===== src/rtl/gsm_tx_arbiter.sv =====
// ---------------------------------------------------------------------------
// gsm_tx_arbiter
//
// Lets three AT-command sources share the one GSM UART transmitter. One source
// at a time owns the line for a whole command transaction. Its bytes go to the
// UART one at a time, and it gets a per-byte completion pulse back. An idle
// guard gap separates owners, and a watchdog revokes an owner that stalls.
//
// Ports
//   clk            system clock
//   rst_n          synchronous, active-low reset
//   req[2:0]       level request per source: [0]=SMS [1]=dial [2]=answer
//   byte_en[2:0]   1-cycle strobe, source i presents a byte on its lane
//   byte_data[23:0]{d2,d1,d0}; lane i = byte_data[8*i+7:8*i]
//   grant[2:0]     one-hot (or zero) current owner, registered
//   byte_done[2:0] 1-cycle pulse to the owner once its byte has left the UART
//   busy           high whenever the arbiter is not idle
//   timeout_err    1-cycle pulse when the watchdog revokes an owner
//   uart_tx_enable level to the UART tx_enable / baud cnt_start, one byte long
//   uart_tx_data   byte to the UART, stable while uart_tx_enable is high
//   uart_tx_done   UART byte-complete pulse
// ---------------------------------------------------------------------------
module gsm_tx_arbiter #(
  parameter int unsigned GUARD_CYCLES   = 16,
  parameter int unsigned TIMEOUT_CYCLES = 50_000_000,
  parameter int unsigned CNT_W          = 26
) (
  input  logic        clk,
  input  logic        rst_n,
  input  logic [2:0]  req,
  input  logic [2:0]  byte_en,
  input  logic [23:0] byte_data,
  output logic [2:0]  grant,
  output logic [2:0]  byte_done,
  output logic        busy,
  output logic        timeout_err,
  output logic        uart_tx_enable,
  output logic [7:0]  uart_tx_data,
  input  logic        uart_tx_done
);

  typedef enum logic [1:0] {IDLE, OWN, SEND, GUARD} state_e;

  localparam logic [CNT_W-1:0] TIMEOUT_LAST = CNT_W'(TIMEOUT_CYCLES - 1);
  localparam logic [CNT_W-1:0] GUARD_LAST   = CNT_W'(GUARD_CYCLES - 1);
  localparam logic [CNT_W-1:0] CNT_ONE      = CNT_W'(1);

  state_e           state_q, state_d;
  logic [CNT_W-1:0] cnt_q, cnt_d;
  logic [2:0]       grant_q, grant_d;
  logic [2:0]       byte_done_q, byte_done_d;
  logic             timeout_q, timeout_d;
  logic             en_q, en_d;
  logic [7:0]       data_q, data_d;
  // Owner dropped req in the same cycle it strobed a byte: finish that byte,
  // then release instead of returning to OWN.
  logic             pend_q, pend_d;

  logic       ownerReq;
  logic       ownerStrobe;
  logic [7:0] laneData;
  logic [2:0] pickGrant;

  // Owner-relative views of the request inputs. Because grant is one-hot,
  // a strobe or request from a non-owner masks to zero here.
  assign ownerReq    = |(req & grant_q);
  assign ownerStrobe = |(byte_en & grant_q);

  // Fixed priority: answer > dial > SMS.
  always_comb begin
    pickGrant = 3'b000;
    if (req[2])      pickGrant = 3'b100;
    else if (req[1]) pickGrant = 3'b010;
    else if (req[0]) pickGrant = 3'b001;
  end

  // Data lane of the current owner.
  always_comb begin
    laneData = 8'h00;
    if (grant_q[2])      laneData = byte_data[23:16];
    else if (grant_q[1]) laneData = byte_data[15:8];
    else if (grant_q[0]) laneData = byte_data[7:0];
  end

  // Next-state logic. A single counter serves as watchdog in OWN/SEND and as
  // the gap timer in GUARD. It is cleared on every state change.
  always_comb begin
    state_d     = state_q;
    cnt_d       = cnt_q + CNT_ONE;
    grant_d     = grant_q;
    byte_done_d = 3'b000;
    timeout_d   = 1'b0;
    en_d        = en_q;
    data_d      = data_q;
    pend_d      = pend_q;

    unique case (state_q)
      IDLE: begin
        cnt_d   = '0;
        en_d    = 1'b0;
        grant_d = 3'b000;
        pend_d  = 1'b0;
        if (|req) begin
          grant_d = pickGrant;
          state_d = OWN;
        end
      end

      OWN: begin
        if (ownerStrobe) begin
          data_d  = laneData;
          en_d    = 1'b1;
          cnt_d   = '0;
          pend_d  = ~ownerReq;
          state_d = SEND;
        end else if (!ownerReq) begin
          grant_d = 3'b000;
          cnt_d   = '0;
          state_d = GUARD;
        end else if (cnt_q == TIMEOUT_LAST) begin
          timeout_d = 1'b1;
          grant_d   = 3'b000;
          cnt_d     = '0;
          state_d   = GUARD;
        end
      end

      SEND: begin
        if (uart_tx_done) begin
          en_d        = 1'b0;
          byte_done_d = grant_q;
          cnt_d       = '0;
          pend_d      = 1'b0;
          if (ownerReq && !pend_q) begin
            state_d = OWN;
          end else begin
            grant_d = 3'b000;
            state_d = GUARD;
          end
        end else if (cnt_q == TIMEOUT_LAST) begin
          en_d      = 1'b0;
          timeout_d = 1'b1;
          grant_d   = 3'b000;
          cnt_d     = '0;
          pend_d    = 1'b0;
          state_d   = GUARD;
        end
      end

      GUARD: begin
        en_d    = 1'b0;
        grant_d = 3'b000;
        if (cnt_q == GUARD_LAST) begin
          cnt_d   = '0;
          state_d = IDLE;
        end
      end

      default: begin
        state_d = IDLE;
        cnt_d   = '0;
      end
    endcase
  end

  // State and registered outputs.
  always_ff @(posedge clk) begin
    if (!rst_n) begin
      state_q     <= IDLE;
      cnt_q       <= '0;
      grant_q     <= 3'b000;
      byte_done_q <= 3'b000;
      timeout_q   <= 1'b0;
      en_q        <= 1'b0;
      data_q      <= 8'h00;
      pend_q      <= 1'b0;
    end else begin
      state_q     <= state_d;
      cnt_q       <= cnt_d;
      grant_q     <= grant_d;
      byte_done_q <= byte_done_d;
      timeout_q   <= timeout_d;
      en_q        <= en_d;
      data_q      <= data_d;
      pend_q      <= pend_d;
    end
  end

  assign grant          = grant_q;
  assign byte_done      = byte_done_q;
  assign timeout_err    = timeout_q;
  assign uart_tx_enable = en_q;
  assign uart_tx_data   = data_q;
  assign busy           = (state_q != IDLE);

endmodule


===== config.mk =====
export PLATFORM = asap7
export DESIGN_NAME = gsm_tx_arbiter
export DESIGN_NICKNAME = d
export VERILOG_FILES = /design/src/rtl/gsm_tx_arbiter.sv
export SDC_FILE = /design/constraint.sdc
export NUM_CORES = 1
export LEC_CHECK = 0
export BUFFER_PORTS_ARGS = -buffer_cell BUFx4_ASAP7_75t_R
export CORE_AREA = 1 1 13.8 9
export CORNER = BC
export DETAILED_ROUTE_END_ITERATION = 10
export DIE_AREA = 0 0 14.8 10
export PLACE_DENSITY = 0.56
export SLEW_MARGIN = 20
export SYNTH_ARGS = -nofsm -noshare
export SYNTH_HDL_FRONTEND = slang
export SYNTH_SLANG_ARGS = --single-unit

===== constraint.sdc =====
# times in ps, capacitances in fF
create_clock -name clk -period 250 [get_ports clk]
set_clock_uncertainty 10 [all_clocks]
set_input_delay 25 -clock clk [delete_from_list [all_inputs] [get_ports clk]]
set_output_delay 25 -clock clk [all_outputs]
set_load 0.5 [all_outputs]

; Yosys cells after proc, flatten, opt, wreduce, memory -nomap -nowiden
; Cells that the tools add are included.
[totals]
in_bits = 33
output_inout_bits = 17
wordCells = 76
mem_bits_rw = 0
memories = 0
latchBits = 0
register_bits = 45
mem_bits_ro = 0
[op_classes]
reduce_logical = 15
n_shift = 0
n_mul = 0
n_mux = 38
bitwise_logic = 3
n_div = 0
add_sub_neg = 1
order_cmp = 0
n_eq_ne = 11
[ops]
columns = operator, count
row1 = two-way mux 26 bit, 5
row2 = case mux 26 bit (4 select lines), 1
row3 = "adder 26 x 1 -> 26 bit, second input constant", 1
row4 = "equality test 26 bit, second input constant", 1
row5 = "equality test 26 x 4 -> 1 bit, second input constant", 1
row6 = two-way mux 8 bit, 3
row7 = two-way mux 3 bit, 7
row8 = two-way mux 2 bit, 8
row9 = case mux 3 bit (4 select lines), 1
row10 = two-way mux 1 bit, 9
row11 = OR reduction 3 bit, 3
row12 = "!= test 2 bit, second input constant", 4
row13 = case mux 2 bit (4 select lines), 1
row14 = AND reduction 2 bit, 4
row15 = bitwise AND 3 bit, 2
row16 = "!= test 3 bit, second input constant", 2
row17 = case mux 1 bit (3 select lines), 2
row18 = AND reduction 3 bit, 2
row19 = "equality test 2 bit, second input constant", 2
row20 = nonzero test 3 bit, 1
row21 = "equality test 2 x 1 -> 1 bit, second input constant", 1
row22 = logical NOT 2 bit, 1
row23 = case mux 1 bit (2 select lines), 1
row24 = nonzero test 2 bit, 1
row25 = 4 further kinds, 4

; Longest topological paths before layout
; Gate-level depths: netlist of run 1.
[logic_depth]
word_depth = 6
mapped_depth = 7
mapped_depth_nobuf = 5

; Worst setup path after synthesis of run 1
; Ideal clock, no wire load.
[synth_timing]
path_type = reg-to-reg
from = register cnt_q[0]
to = register cnt_q[17]
arrival_ps = 214.7
required_ps = 225.1
period_less_slack_ps = 239.6
setup_ps = 14.9
stages_incl_launch_ff = 8
setup_slack_ps = 10.4
path_buffers = 2
path_cell_list = DFFHQNx1 -> OR4x1 -> BUFx6f -> OR4x1 -> BUFx6f -> OR4x1 -> XOR2x2 -> AND2x4
[synth_between]
elab_chain_len = 5
word_cells_on_any_way = 9
classes_between = add/sub (1) / eq/ne (2) / mux (6)
[synth_lines]
columns = element, line_no
row1 = from (decl), 49  ; logic [CNT_W-1:0] cnt_q, cnt_d;
row2 = from (signal assigned), 179  ; cnt_q <= cnt_d;
row3 = adder 26 x 1 -> 26 bit / equality test 26 bit (equally long branches), "89, 120, 140"
row4 = two-way mux 26 bit, "120, 140"
row5 = two-way mux 26 bit, 116  ; end else if (!ownerReq) begin
row6 = two-way mux 26 bit, 110  ; if (ownerStrobe) begin
row7 = case mux 26 bit (4 select lines) (*), 97  ; unique case (state_q)
; Every way passes the cells marked *; elsewhere a longest branch is shown, timed or not.
; A chain may end at the register's enable or synchronous reset.

; Worst setup path in the final report of run 1
[layout_timing]
from = register cnt_q[3]
to = register cnt_q[25]
; The elaborated chain is that of the path after synthesis.

==> summary.md, run 1 <==
| Metric | Value |
|---|---|
| Status | `finished, final reports clean` |
| Design Power | `approximately 0.55 mW` |
| I/O pin total | `50` |
| GRT overflow | `0` |
| Area after DPL | `roughly 41 sq um` |
| Syn_nets | `a little under 300` |
| Hold crit path type | `in -> reg` |
| Iteration-0 DRC count of the detailed router | `between 50 and 60` |
| Setup repair after global routing missed its margin | `no` |
| Core area | `99.8 sq um` |
| Gr usage total | `under 10%` |
| Worst R2R Start | `cnt_q[3]` |
| Routed WL per cell | `1.80 um` |
| Commonest non-fill, non-tap cell in the layout | `BUFx4` |
| Post-CTS setup buffers | `0` |
| Simple-Gate Fraction of Synth Area | `~28%` |
| Commonest non-fill, non-tap cells in the layout | `54 x BUFx4, 45 x DFFHQNx1, 27 x INVx1, 19 x OA21x2` |
| Leakage power | `just under 30 nW` |
| Synth top area share | `between 30% and 40%` |
| Final setup TNS | `0 ps` |
| Crit path from | `cnt_q[3]` |
| FF/Latch Area | `about 13 sq um` |
| Multi-input combinational cell area | `roughly 18 sq um` |
| CTS root buf | `BUFx4` |
| Required time of the critical path | `around 280 ps` |
| Gate Count Post-Synth | `257` |
| Leading area contributor after synthesis | `DFFHQNx1` |
| Ranking of synthesized cells by area | `DFFHQNx1 39%, OA21x2 5.7%, AND3x1 4.7%, OR3x1 4.7%, XOR2x2 4.3%` |
| FILL cells | `between 400 and 500` |
| Largest net degree at the start of global routing | `18` |
| Post-Syn Area per Cell | `between 0.1 and 0.15 sq um` |
| First-pass GRT wire length | `between 1000 and 1500 um` |
| CTS sink cnt | `45` |
| CP Data Arrival Time | `~260 ps` |
| Yosys cell types | `32` |
| Crit path capture type | `flop` |
| Drt first pass iters | `3` |
| CP max FO | `10` |
| Critical path launch point type | `flop` |
| Cts repair resizes | `0` |
| Post-synthesis compound-gate area fraction | `between 20% and 30%` |
| Routed Antenna Nets | `0` |
| Final Max Slew Viols | `0` |
| Fin crit share | `a little over 90%` |
| Skew-Pair Late Insertion Delay | `44 ps` |
| Slew HR | `83.2%` |
| Post-CTS Hold Buffers | `2` |
| Hold_ws | `between 1.5 and 2 ps` |
| Syn. warnings | `1` |
| Total Routed Length | `686 um` |
| Largest family of logic cells by synthesized area | `simple AND/OR/NAND/NOR gates` |
| Clk buf depth | `2` |
| H-Tree Depth | `2` |
| CTS buffer count | `5` |
| Crit Path Class | `reg -> reg` |
| Placed wire-length estimate | `between 500 and 600 um` |
| Setup crit end | `cnt_q[25]` |
| Reg2Reg Depth | `6` |
| Final Hold Viols | `0` |
| Design Area, Final | `~43 sq um` |
| Die Area | `148 sq um` |
| PwrDens | `approximately 13000 nW/um^2` |
| Maximum capacitance violations | `0` |
| Peak supply drop | `0.00349 V` |
| Worst Slack Setup Final | `roughly 21 ps` |
| Tightest Pin Transition | `roughly 54 ps` |
| Layout area overhead | `25.9%` |
| # DRC | `0` |
| Final setup fails | `0` |
| Reg clk slew, reported paths | `22 ps` |
| Die width | `14.8 um` |
| Cell Rows | `29` |
| Die Y | `about 10 um` |
| Synthesized area | `about 34 sq um` |
| FMAX | `roughly 4400 MHz` |
| Antenna Cells | `0` |
| Xor-xnor portion of the synthesized cell area | `4.75%` |
| Final Critical Period | `between 200 and 250 ps` |
| Initial cell density of the core | `33.9%` |
| Vias in the first global route | `around 2.4k` |
| Share of cells above drive strength 1 | `45.1%` |
| Reg2reg end | `cnt_q[25]` |
| Buffers added on ports | `about 50` |
| Nets | `between 300 and 400` |
| GP Congestion | `about 0.54` |
| #FFs+latches synth | `45` |
| Post-synthesis adder-cell area fraction | `0%` |
| Via density | `roughly 6.7` |
| CTS tree | `done` |
| Via count | `approximately 2.5k` |
| Reg2reg setup slack | `~21 ps` |
| Place WS | `between 15 and 20 ps` |
| Post-synthesis sequential area ratio | `roughly 39%` |
-- area by class of cell --
cell class	instances	area share [%]
Multi-Input combinational cell	172	43.2
Inverter	28	2.91
Sequential cell	45	30.8
Tap cell	58	3.97
Clock inverter	2	0.411
Clock buffer	6	2.23
Timing Repair Buffer	71	16.5
-- cell usage after synthesis --
library cell / instances
AND2x4: 1
OA211x2: 10
OA222x2: 2
OA21x2: 19
OR5x1: 3
XNOR2x2: 1
BUFx3: 3
OA31x2: 1
AO221x1: 9
NOR3x1: 1
XOR2x2: 9
OR3x1: 18
DFFHQNx1: 45
AOI211x1: 1
BUFx6f: 2
NOR2x1: 13
AND3x2: 1
OAI21x1: 9
AOI21x1: 2
BUFx2: 7
AO21x1: 3
NAND2x1: 10
OR4x1: 10
AND3x1: 18
OR2x2: 4
OAI22x1: 2
INVx2: 1
AND5x1: 1
AND2x2: 16
AND4x1: 6
AO222x2: 2
INVx1: 27
-- flip-flops by register name (all words and copies together), names as in the netlist --
name	cells
cnt_q	26
uart_tx_data	8
byte_done	3
grant	3
state_q	2
pend_q	1
timeout_err	1
uart_tx_enable	1
-- power breakdown --
part           internal [mW]  switching, mW
logic                 0.0385         0.0288
clock network          0.107         0.0992
registers              0.273        0.00200
total                  0.418          0.130
-- critical path: stages, from the launching register on --
cell	delay (ps)
DFFHQNx1	41
OR4x1	42
OR4x1	37
BUFx3	23
OR3x1	27
XOR2x2	25
AND2x2	14
-- metrics by stage --
| stage | util [%] | instances |
|---|---|---|
| floorplan | - | 257 |
| global placement | 41.4 | 372 |
| detailed placement | 41.4 | 372 |
| CTS | 42.7 | 382 |
| global route | 42.7 | 382 |
| finish | 42.7 | 382 |
-- worst min path at each step --
| stage | startpoint | end | cells past startpoint |
|---|---|---|---|
| after detailed placement | grant[0] | byte_done[0] | 1 |
| final | req[0] | state_q[1] | 3 |
| after global placement | grant[0] | byte_done[0] | 1 |
| after global routing | req[0] | state_q[1] | 3 |
| after CTS | req[0] | state_q[1] | 3 |
| after floorplan | rst_n | pend_q | 2 |
-- kinds of logic after synthesis --
family | Yosys count
simple gates | 102
xor+xnor | 10
compound gates | 60
buf+inv | 40
flops | 45
-- metal layers --
layer  global-route usage (%)  vias up  wire length, um
M1                          -     1048                -
M5                       2.13        0               39
M6                          0        0                0
M2                       15.7     1318              335
M7                          0        -                0
M3                       8.99      136              255
M4                       2.08       47               56
Note: power is estimated with default switching activity, not from simulation.
==> inputs of run 2 (changes only) <==
--- a/config.mk
+++ b/config.mk
@@ -5,12 +5,13 @@
 export SDC_FILE = /design/constraint.sdc
 export NUM_CORES = 1
 export LEC_CHECK = 0
+export ABC_AREA = 1
 export BUFFER_PORTS_ARGS = -buffer_cell BUFx4_ASAP7_75t_R
-export CORE_AREA = 1 1 13.8 9
+export CORE_AREA = 1 1 16.1 10.3
 export CORNER = BC
 export DETAILED_ROUTE_END_ITERATION = 10
-export DIE_AREA = 0 0 14.8 10
-export PLACE_DENSITY = 0.56
+export DIE_AREA = 0 0 17.1 11.3
+export PLACE_DENSITY = 0.55
 export SLEW_MARGIN = 20
 export SYNTH_ARGS = -nofsm -noshare
 export SYNTH_HDL_FRONTEND = slang
==> summary.md, run 2 <==
| Metric | Value |
|---|---|
| Nets | `just under 500` |
| Antenna Cells | `0` |
| Via count | `approximately 3.2k` |
| First-pass GRT wire length | `1490 um` |
| Ranking of synthesized cells by area | `DFFHQNx1 28%, NAND2x1 11%, NOR2x1 8.4%, NOR2x2 8.4%, XOR2x2 4.5%` |
| Cell Rows | `34` |
| Design Power | `between 0.6 and 0.7 mW` |
| Clk buf depth | `2` |
| CP max FO | `16` |
| Slew HR | `86.3%` |
| CTS buffer count | `5` |
| GRT overflow | `0` |
| PwrDens | `around 11000 nW/um^2` |
| Required time of the critical path | `275 ps` |
| CTS sink cnt | `45` |
| # DRC | `0` |
| Die Y | `between 10 and 15 um` |
| Final Critical Period | `roughly 230 ps` |
| Initial cell density of the core | `around a third` |
| Yosys cell types | `34` |
| Commonest non-fill, non-tap cells in the layout | `61 x NAND2x1, 54 x BUFx4, 45 x NOR2x1, 45 x DFFHQNx1, 42 x INVx1` |
| Leading area contributor after synthesis | `DFFHQNx1` |
| H-Tree Depth | `2` |
| Most frequent cell after synthesis | `NAND2x1` |
| CTS tree | `done` |
| Layout Utilization | `approximately 41%` |
| Share of cells above drive strength 1 | `between 40% and 50%` |
| GP Congestion | `0.580` |
| Crit path capture type | `flop` |
| Inst Count DP | `between 500 and 600` |
| Post-synthesis sequential area ratio | `around 28%` |
| Non-Filler Instances | `between 500 and 600` |
| Crit Path Class | `reg -> reg` |
| Reg with most FFs | `cnt_q` |
| Tightest Pin Transition | `around 44 ps` |
| Final Max Slew Viols | `0` |
| Setup repair after global routing missed its margin | `no` |
| Fin crit share | `between 90% and 100%` |
| Peak supply drop | `about 0.0031 V` |
| Top FF cell, synth | `DFFHQNx1` |
| Leakage power | `about 38 nW` |
| Syn_nets | `405` |
| Gr usage total | `a little over 6%` |
| Placed wire-length estimate | `slightly below 800 um` |
| Final setup fails | `0` |
| Place WS | `slightly below 20 ps` |
| Vias in the first global route | `3089` |
| Core area | `between 100 and 150 sq um` |
| Routed WL per cell | `about 1.8 um` |
| Drt first pass iters | `3` |
| Final Hold Viols | `0` |
| Skew-Pair Late Insertion Delay | `approximately 44 ps` |
| Hold crit path type | `in -> reg` |
| Final setup TNS | `0 ps` |
| Synthesized area | `between 40 and 50 sq um` |
| Total Routed Length | `921 um` |
| Cts repair resizes | `0` |
| Iteration-0 DRC count of the detailed router | `slightly below 70` |
| Syn. warnings | `1` |
| Worst Slack Setup Final | `16.9 ps` |
| CP Data Arrival Time | `roughly 260 ps` |
| Synth top area share | `28.1%` |
| Async S/R FF share, synth | `0%` |
| Synth top cells by count | `61 x NAND2x1, 45 x DFFHQNx1, 45 x NOR2x1` |
| Max reg flops | `26` |
| CTS root buf | `BUFx4` |
| Maximum capacitance violations | `0` |
| Routed Antenna Nets | `0` |
| FMAX | `about 4300 MHz` |
| Gate Count Post-Synth | `~370` |
| Layout area overhead | `20.2%` |
| Die Area | `193 sq um` |
| Die width | `roughly 17 um` |
| Commonest non-fill, non-tap cell in the layout | `NAND2x1` |
| Largest net degree at the start of global routing | `17` |
| #FFs+latches synth | `45` |
| Critical path launch point type | `flop` |
| Reg clk slew, reported paths | `20 ps` |
| Status | `finished, final reports clean` |
| Via density | `6.14` |
| I/O pin total | `50` |
| Post-Syn Area per Cell | `0.126 sq um` |
| Buffers added on ports | `49` |
## run 2: cell types whose count changed in the layout (fill, tap and decap cells not counted), moves of 8 or more
cell / before / now
OR4x1: 10 / 2
INVx1: 27 / 42
AOI21x1: 2 / 11
OA22x2: 0 / 8
NAND2x1: 10 / 61
XNOR2x2: 1 / 10
AO221x1: 9 / 0
NOR2x2: 0 / 27
BUFx3: 18 / 33
OR3x1: 18 / 2
NOR2x1: 13 / 45
OA21x2: 19 / 1
## run 2: cell families (layout without fill, tap and decap cells)
| group | after synthesis | after routing | synth area share (%) |
|---|---|---|---|
| buffers and inverters | 64 | 144 | 9.35 |
| AO/OA/AOI/OAI | 52 | 52 | 12.8 |
| AND/OR/NAND/NOR | 188 | 188 | 41.9 |
| XOR/XNOR | 23 | 23 | 7.89 |
| flip-flops | 45 | 45 | 28.1 |
## run 2: repair_timing
| item | CTS | global route |
|---|---|---|
| hold buffers | 4 | 0 |
| setup buffers | 0 | 0 |
| hold endpoints to repair | 3 | 0 |
## run 2: stage by stage
| step | hold slack [ps] | instance area (sq um) |
|---|---|---|
| after floorplan | 16.0 | 46.8 |
| after global placement | 37.3 | 55.2 |
| after detailed placement | 37.1 | 55.2 |
| after CTS | 0.343 | 56.2 |
| after global routing | 0.540 | 56.2 |
| final | 1.41 | 56.2 |
## run 2: area by class of cell
cell class	count	area [sq um]
clock buffers	7	0.700
clock inverters	1	0.0729
fillers	698	82.1
inverters	49	2.46
multi-input cells	263	29.3
flip-flops and latches	45	13.1
well taps	68	1.98
repair buffers	87	8.62
## run 2: report_power, final
part	switching, mW	total [mW]	internal [mW]
clock	0.0921	0.157	0.0651
sequential	0.00823	0.292	0.283
combinational	0.0884	0.170	0.0811
## run 2: final timing paths
check	startpoint	endpoint	slack (ps)	cells past startpoint
worst min-delay path	uart_tx_done	byte_done[1]	1	3
worst max-delay path	cnt_q[0]	cnt_q[1]	17	10
worst max register to register	cnt_q[0]	cnt_q[1]	17	10
worst min register to register	uart_tx_enable	uart_tx_enable	39	3
## run 2: worst max-delay path, stage by stage, from the launching register on
cell and delay, ps:
DFFHQNx1 50, NOR2x2 21, NAND2x2 17, NOR2x2 12
NAND2x2 13, NOR2x2 9, INVx3 9, AND2x4 14
OAI21x1 16, BUFx24 28, NOR2x1 12
## run 2: per-layer routing
metal / wire length (um) / part of all wire [%] / vias up / GRT usage [%]
M7: 0 / 0 / - / 0
M6: 0 / 0 / 0 / 0
M5: 48 / 5.2 / 0 / 2.44
M4: 69 / 7.5 / 50 / 2.22
M3: 347 / 38 / 151 / 9.39
M2: 455 / 49 / 1668 / 15.8
M1: - / - / 1325 / -
==> inputs of run 3 (changes only) <==
--- a/config.mk
+++ b/config.mk
@@ -7,11 +7,12 @@
 export LEC_CHECK = 0
 export ABC_AREA = 1
 export BUFFER_PORTS_ARGS = -buffer_cell BUFx4_ASAP7_75t_R
-export CORE_AREA = 1 1 16.1 10.3
+export CORE_AREA = 1 1 13.6 8.8
 export CORNER = BC
 export DETAILED_ROUTE_END_ITERATION = 10
-export DIE_AREA = 0 0 17.1 11.3
-export PLACE_DENSITY = 0.55
+export DIE_AREA = 0 0 14.6 9.8
+export PLACE_DENSITY_LB_ADDON = 0.25
+export SETUP_SLACK_MARGIN = 30.0
 export SLEW_MARGIN = 20
 export SYNTH_ARGS = -nofsm -noshare
 export SYNTH_HDL_FRONTEND = slang
==> summary.md, run 3 (synthesis results as in run 2) <==
| Metric | Value |
|---|---|
| Status | `finished, final reports clean` |
| Multi-input combinational cell area | `just under 30 sq um` |
| Fin crit share | `86.5%` |
| Critical path launch point type | `flop` |
| FF/Latch Area | `roughly 13 sq um` |
| Die Y | `between 9 and 10 um` |
| CTS buffer count | `5` |
| Drt first pass iters | `3` |
| Vias in the first global route | `approximately 3.1k` |
| Reg2reg setup slack | `34 ps` |
| Share of cells above drive strength 1 | `approximately 46%` |
| Peak supply drop | `between 0.003 and 0.004 V` |
| Final Hold Viols | `0` |
| GRT overflow | `0` |
| PwrDens | `approximately 11000 nW/um^2` |
| CTS sink cnt | `45` |
| Layout area overhead | `22.5%` |
| FMAX | `4620 MHz` |
| Reg with most FFs | `cnt_q` |
| Largest net degree at the start of global routing | `16` |
| CTS tree | `done` |
| Worst R2R Start | `cnt_q[20]` |
| # DRC | `0` |
| Clk buf depth | `2` |
| Routed WL per cell | `between 1.5 and 2 um` |
| Total Routed Length | `889 um` |
| I/O pin total | `50` |
| Nets | `495` |
| Reg2Reg Depth | `10` |
| Die Area | `143 sq um` |
| Commonest non-fill, non-tap cells in the layout | `61 x NAND2x1, 54 x BUFx4, 42 x NOR2x1, 41 x INVx1, 41 x BUFx3` |
| Tightest Pin Transition | `~47 ps` |
| Setup repair after global routing missed its margin | `no` |
| GP Congestion | `0.552` |
| Crit Path Class | `reg -> reg` |
| Gr usage total | `approximately 7.7%` |
| Design Area, Final | `roughly 57 sq um` |
| Crit path capture type | `flop` |
| Final setup TNS | `0 ps` |
| Buffers added on ports | `49` |
| Routed Antenna Nets | `0` |
| Hold endpoint | `byte_done[0]` |
| Maximum capacitance violations | `0` |
| Hold Path Depth | `3` |
| Antenna Cells | `0` |
| CP Data Arrival Time | `approximately 240 ps` |
| Cell Rows | `28` |
| Skew-Pair Late Insertion Delay | `~44 ps` |
| Final Max Slew Viols | `0` |
| Place WS | `around 25 ps` |
| CTS root buf | `BUFx4` |
| Hold crit path type | `in -> reg` |
| Design Power | `around 0.64 mW` |
| Via density | `6.31` |
| H-Tree Depth | `2` |
| Via count | `3274` |
| Iteration-0 DRC count of the detailed router | `70` |
| Slew HR | `~85%` |
| Reg clk slew, reported paths | `20 ps` |
| Worst Slack Setup Final | `around 34 ps` |
| Reg2reg end | `cnt_q[22]` |
| First-pass GRT wire length | `about 1400 um` |
| Max reg flops | `26` |
| Final Critical Period | `about 220 ps` |
| HP Start | `uart_tx_done` |
| FILL cells | `slightly above 500` |
| Initial cell density of the core | `between 40% and 50%` |
| Leakage power | `~40 nW` |
| Layout Utilization | `60.5%` |
| CP max FO | `7` |
| Core area | `94.7 sq um` |
| Required time of the critical path | `approximately 270 ps` |
| Final setup fails | `0` |
| Die width | `~15 um` |
| Placed wire-length estimate | `706 um` |
| Commonest non-fill, non-tap cell in the layout | `NAND2x1` |
| Area after DPL | `52.9 sq um` |
## run 3: critical path, cell delays in order, from the launching register on
cell and delay, ps:
DFFHQNx2 51, NOR2x1 19, NAND2x2 17, NOR2x2 10, NAND2x2 13, NOR2x2 9, INVx3 9, AND2x4 14
OAI21x1 14, BUFx4f 27, NOR2x1 10
## run 3: timing repair
item                                    in CTS  in global routing
gates cloned                                 0                  1
setup buffers                                1                 29
hold buffers                                 3                  0
endpoints found under the setup margin      23                 26
endpoints found under the hold margin        3                  0
pin swaps                                    1                  3
resized for setup                            7                 12
## run 3: worst max path at each step
stage / endpoint / slack, ps / start / cells past startpoint
global placement: cnt_q[22] / 26 / cnt_q[0] / 10
CTS: cnt_q[15] / 31 / cnt_q[1] / 10
detailed placement: cnt_q[15] / 25 / cnt_q[0] / 10
floorplan: cnt_q[10] / 24 / cnt_q[0] / 10
global route: cnt_q[15] / 30 / cnt_q[24] / 11
finish: cnt_q[22] / 34 / cnt_q[20] / 10
## run 3: layer usage
metal  vias up  track usage [%]  wire (um)
M3         144             12.3        368
M7           -                0          0
M4          47             2.48         75
M6           0                0          0
M1        1347                -          -
M2        1736             20.3        405
M5           0             2.65         39
## run 3: metrics by stage
stage	instances	hold slack, ps
finish	519	3.26
global route	519	2.22
CTS	489	2.34
detailed placement	477	37.3
global placement	477	37.0
floorplan	372	16.0
## run 3: area by class of cell
class,count,area share [%]
clock buffers,6,1.30
clock inverters,2,0.255
inverters,49,4.33
multi-input cells,263,51.4
flip-flops and latches,45,23.2
well taps,56,2.85
repair buffers,98,16.7
## run 3: power breakdown
group	internal (mW)	switching, mW
logic	0.0813	0.0898
registers	0.283	0.00844
clock network	0.0794	0.0950
